**src/rtl/bist_pkg.sv**
```systemverilog
// Shared definitions for the memory BIST read-side response checker.
package bist_pkg;

    localparam int unsigned BIST_ADR_SIZE  = 4;
    localparam int unsigned BIST_DATA_SIZE = 8;
    localparam int unsigned BIST_CNT_SIZE  = 8;

    localparam logic [BIST_DATA_SIZE-1:0] BIST_MISR_POLY = 8'h1D;

    typedef enum logic [1:0] {
        IDLE = 2'd0,
        RUN  = 2'd1,
        DONE = 2'd2
    } bist_state_e;

endpackage

```
**src/rtl/bist_misr.sv**
```systemverilog
// Multiple-input signature register; compacts one data word per enabled cycle.
module bist_misr
    import bist_pkg::*;
#(
    parameter int unsigned             DATA_SIZE = BIST_DATA_SIZE,
    parameter logic [DATA_SIZE-1:0]    MISR_POLY = DATA_SIZE'(BIST_MISR_POLY)
) (
    input  logic                 clk,
    input  logic                 rst,
    input  logic                 clr,
    input  logic                 en,
    input  logic [DATA_SIZE-1:0] din,
    output logic [DATA_SIZE-1:0] sig
);

    logic [DATA_SIZE-1:0] r_sig;
    logic [DATA_SIZE-1:0] w_fb;

    assign w_fb = r_sig[DATA_SIZE-1] ? MISR_POLY : '0;

    // Shift with polynomial feedback and fold in the new word; clr starts a fresh signature.
    always_ff @(posedge clk) begin
        if (rst || clr) begin
            r_sig <= '0;
        end else if (en) begin
            r_sig <= {r_sig[DATA_SIZE-2:0], 1'b0} ^ w_fb ^ din;
        end
    end

    assign sig = r_sig;

endmodule

```
**config.mk**
```make
export PLATFORM = asap7
export DESIGN_NAME = bist_misr
export DESIGN_NICKNAME = d
export VERILOG_FILES = /design/src/rtl/bist_pkg.sv /design/src/rtl/bist_misr.sv
export SDC_FILE = /design/constraint.sdc
export NUM_CORES = 1
export LEC_CHECK = 0
export BUFFER_PORTS_ARGS = -buffer_cell BUFx2_ASAP7_75t_R
export CAP_MARGIN = 30
export CORE_AREA = 1 1 5.1 5.3
export CORNER = TC
export CTS_CLUSTER_SIZE = 30
export DETAILED_ROUTE_END_ITERATION = 6
export DIE_AREA = 0 0 6.1 6.3
export GPL_ROUTABILITY_DRIVEN = 0
export GPL_TIMING_DRIVEN = 0
export PLACE_DENSITY_LB_ADDON = 0.08
export SLEW_MARGIN = 15
export SYNTH_ARGS = -nofsm -noshare
export SYNTH_HDL_FRONTEND = slang
export SYNTH_SLANG_ARGS = --single-unit
```
**constraint.sdc**
```tcl
# times in ps, capacitances in fF
create_clock -name clk -period 390 [get_ports clk]
set_input_delay 39 -clock clk [delete_from_list [all_inputs] [get_ports clk]]
set_output_delay 39 -clock clk [all_outputs]
set_load 5 [all_outputs]
```
Word-level counts from Yosys, hierarchy flattened
Index checks and enable logic that the tools add are counted.
- bits of input ports: 12
- bits in registers: 8
- word-level logic and storage cells: 5
- bitwise gates (word level): 2
- muxes and demuxes: 1
- reductions and logical operators: 1
- operators by type and width (kind ; count):
    $xor A8 B5 Y8 ; 1
    $xor A8 B8 Y8 ; 1
    $mux W5 ; 1
    $logic_or A1 B1 Y1 ; 1

Logic depth before layout (Yosys ltp)
- depth in word-level cells: 3
- mapped depth: 4

Worst setup path before layout
OpenSTA, ideal clock, no wires.
- path type: register to register
- start point: reg r_sig[7] (netlist: sig[7])
- end point: reg r_sig[3] (netlist: sig[3])
- path buffers: 0
- path slack: 216.1 ps
- setup time: 14.0 ps
- arrival time: 159.9 ps
- period minus slack after synthesis: 173.9 ps
- cell stages (with the launch flop): 4
- cells stage by stage: DFFHQNx1 INVx2 AND4x1 OR3x2
- longest elaborated chain between the ends: 3
- RTL lines (item ; RTL line ; RTL):
    from (decl) ; bist_misr.sv:16 ; logic [DATA_SIZE-1:0] r_sig;
    from (signal assigned) ; bist_misr.sv:26 ; r_sig <= {r_sig[DATA_SIZE-2:0], 1'b0} ^ w_fb ^ din;
    $mux W5 ; bist_misr.sv:19 ; assign w_fb = r_sig[DATA_SIZE-1] ? MISR_POLY : '0;
    $xor A8 B5 Y8 ; bist_misr.sv:26 ;
    $xor A8 B8 Y8 ; bist_misr.sv:26 ;
No other way between the ends.
A chain may end at the register's enable or synchronous reset.

Worst setup path after layout
- start point: reg r_sig[7] (netlist: sig[7])
- end point: out sig[7]
- RTL lines (item ; RTL line ; RTL):
    to (decl) ; bist_misr.sv:13 ; output logic [DATA_SIZE-1:0] sig
No word-level cell between the ends.

==> results.py <==
metrics = {
    "setup_path": {
        "start_kind": "register",
        "cp_max_fo": 6,
        "worst_setup_path_end_kind": "output pin",
        "cpPeakStageDelay_ps": 85,
        "crit_type": "register to output pin",
        "arrival_ps": 176,
        "slowest_stage": "DFFHQNx1",
        "r2r_slack_ps": 210,
        "reg2reg_depth": 3,
        "crit_required_ps": 351,
        "crit_chain": "INVx2 > BUFx2",
    },
    "cts": {
        "cts_setup_buffers": 0,
        "cts.repair.resized": 0,
        "cts-root-buf": "BUFx2",
        "clk_latency_ps": 38,
        "cts_tree": "built",
        "cts_max_level": 1,
        "numClockSinks": 8,
        "cts_made_buffers": 3,
        "clk_pin_slew_worst_paths_ps": 17,
        "clock_path_buffers": 2,
        "hold_buffers": 0,
    },
    "floorplan": {
        "dieArea_um2": 38.4,
        "io_pins": 20,
        "num_rows": 15,
        "start_util_pct": 45.8,
        "dieHeight_um": 6.30,
        "core-area_um2": 16.4,
        "die_w_um": 6.10,
    },
    "synthesis": {
        "async_flop_share_pct": 0,
        "ys_seq_area_share_pct": 31.1,
        "synth_common_cells": "INVx1, DFFHQNx1, AND4x1, XOR2x2",
        "yosysMostFrequentCell": "INVx1",
        "synth_cell_types": 14,
        "synth_top_area_share_pct": 31.1,
        "synth_area_leaders": "DFFHQNx1, XOR2x2, AND4x1, OA211x2, BUFx6f",
        "yosysTopAreaCell": "DFFHQNx1",
        "synth_ff_type": "DFFHQNx1",
        "synthesis.area_um2": 7.51,
        "syn_nets": 68,
        "synthCells": 56,
        "ys_ff_latch": 8,
        "yosysWarnings": 1,
        "post_synth.cell_area_avg_um2": 0.134,
    },
    "finish": {
        "final_core_util_pct": 60.4,
        "drive_gt1_share_pct": 58.4,
        "diodes": 0,
        "largest_reg_flops": 8,
        "final_nets": 91,
        "synthToLayoutAreaGrowth_pct": 32.0,
    },
    "routing": {
        "vias_per_cell": 4.77,
        "dr_total_vias": 510,
        "route.detailed.drc": 0,
        "first_pass_iters": 3,
        "drtIter0Drc": 9,
        "totalWireLength_um": 119,
        "routedWlPerCell_um": 1.11,
        "antenna_left": 0,
    },
    "run_status": {
        "status": "finished, final reports clean",
    },
    "power_and_ir_drop": {
        "vdd_drop_max_mv": 1.83,
        "p_int_mw": 0.0423,
        "powerDensity_mw_per_mm2": 6000,
        "p_sw_mw": 0.0171,
        "p_leak_nw": 8.54,
        "power_frac_comb_pct": 26.8,
        "power_frac_seq_pct": 45.5,
        "switching_share_pct": 28.8,
        "fin_total_pwr_mw": 0.0595,
        "power_frac_clock_pct": 27.8,
    },
    "hold_path": {
        "hold_depth": 3,
        "hold_path_class": "input port to register",
    },
    "global_routing": {
        "grtUsageTotal_pct": 4.56,
        "grt_max_degree": 11,
        "grt_pass1_wl_um": 214,
        "grt-ovfl-total": 0,
        "first_global_vias": 532,
    },
    "timing": {
        "clock_skew_ps": 2.35,
        "hold_viol": 0,
        "worst_pin_slew_ps": 81.3,
        "fin_hold_ws_ps": 49.4,
        "min_period_ps": 215,
        "rsz0062_at_grt": "false",
        "setup_violations": 0,
        "fmax_mhz": 4640,
        "post-route-period-util_pct": 55.2,
        "setup_slack_ps": 175,
        "tns_ps": 0,
        "finalMaxSlewViolations": 0,
        "slew_headroom_pct": 74.6,
    },
    "place": {
        "pre_cts_ws_ps": 211,
        "dp_hpwl_um": 94.4,
        "portBuffers": 18,
    },
    "job": {
        "drv_cap": 0,
    },
}
-- stage by stage --
step | cells | cell area [um^2]
after floorplan | 56 | 7.51
after global placement | 104 | 9.70
after detailed placement | 104 | 9.70
after CTS | 107 | 9.91
after global routing | 107 | 9.91
final | 107 | 9.91
-- path summary, 6_finish.rpt --
kind         startpoint  endpoint
min reg2reg      sig[6]    sig[6]
min                  en    sig[3]
max              sig[7]    sig[7]
max reg2reg      sig[7]    sig[2]
-- power by group through the flow --
stage / Combinational (mW) / Clock (mW) / Sequential (mW)
floorplan: 0.0117 / 0 / 0.0277
global placement: 0.0160 / 0 / 0.0278
detailed placement: 0.0160 / 0 / 0.0278
CTS: 0.0161 / 0.0167 / 0.0271
global route: 0.0167 / 0.0179 / 0.0271
finish: 0.0159 / 0.0165 / 0.0270
-- cell usage in the layout, fill, tap and decap left out, types with 2 or more instances in the layout --
cell type	synthesis	final
NAND2x1	5	5
XNOR2x2	2	2
OA211x2	5	5
BUFx2	0	21
DFFHQNx1	8	8
BUFx6f	3	3
OR4x2	3	3
OR3x2	3	3
XOR2x2	6	6
AND4x1	6	6
INVx1	10	10
XOR2x1	2	2
-- cell type report --
type / instances / area, um^2
inverters: 11 / 0.496
flip-flops and latches: 8 / 2.33
well taps: 30 / 0.875
clock buffers: 3 / 0.219
repair buffers: 18 / 1.31
fillers: 91 / 6.49
plain buffers: 3 / 0.437
multi-input cells: 34 / 4.24
-- critical path: cells and delay by family, from the launching register on --
kind / cells / cell delay, ps
buffers and inverters: 2 / 53
flip-flops: 1 / 85
-- layer usage --
layer	global-route usage [%]	wire, um	part of all wire [%]	vias up
M5	3.92	11	9.2	0
M6	0	0	0	0
M3	7.00	46	39	33
M2	9.47	44	37	241
M1	-	-	-	222
M4	2.64	17	14	14
M7	0	0	0	-
-- logic make-up (layout without fill, tap and decap cells) --
logic type	count (synthesis)	in the layout	synth area share, %
AND/OR/NAND/NOR	18	18	24.7
buffers and inverters	14	35	12.4
XOR/XNOR	11	11	24.1
flip-flops	8	8	31.1
AO/OA/AOI/OAI	5	5	7.77
(Power assumes the default switching activity.)
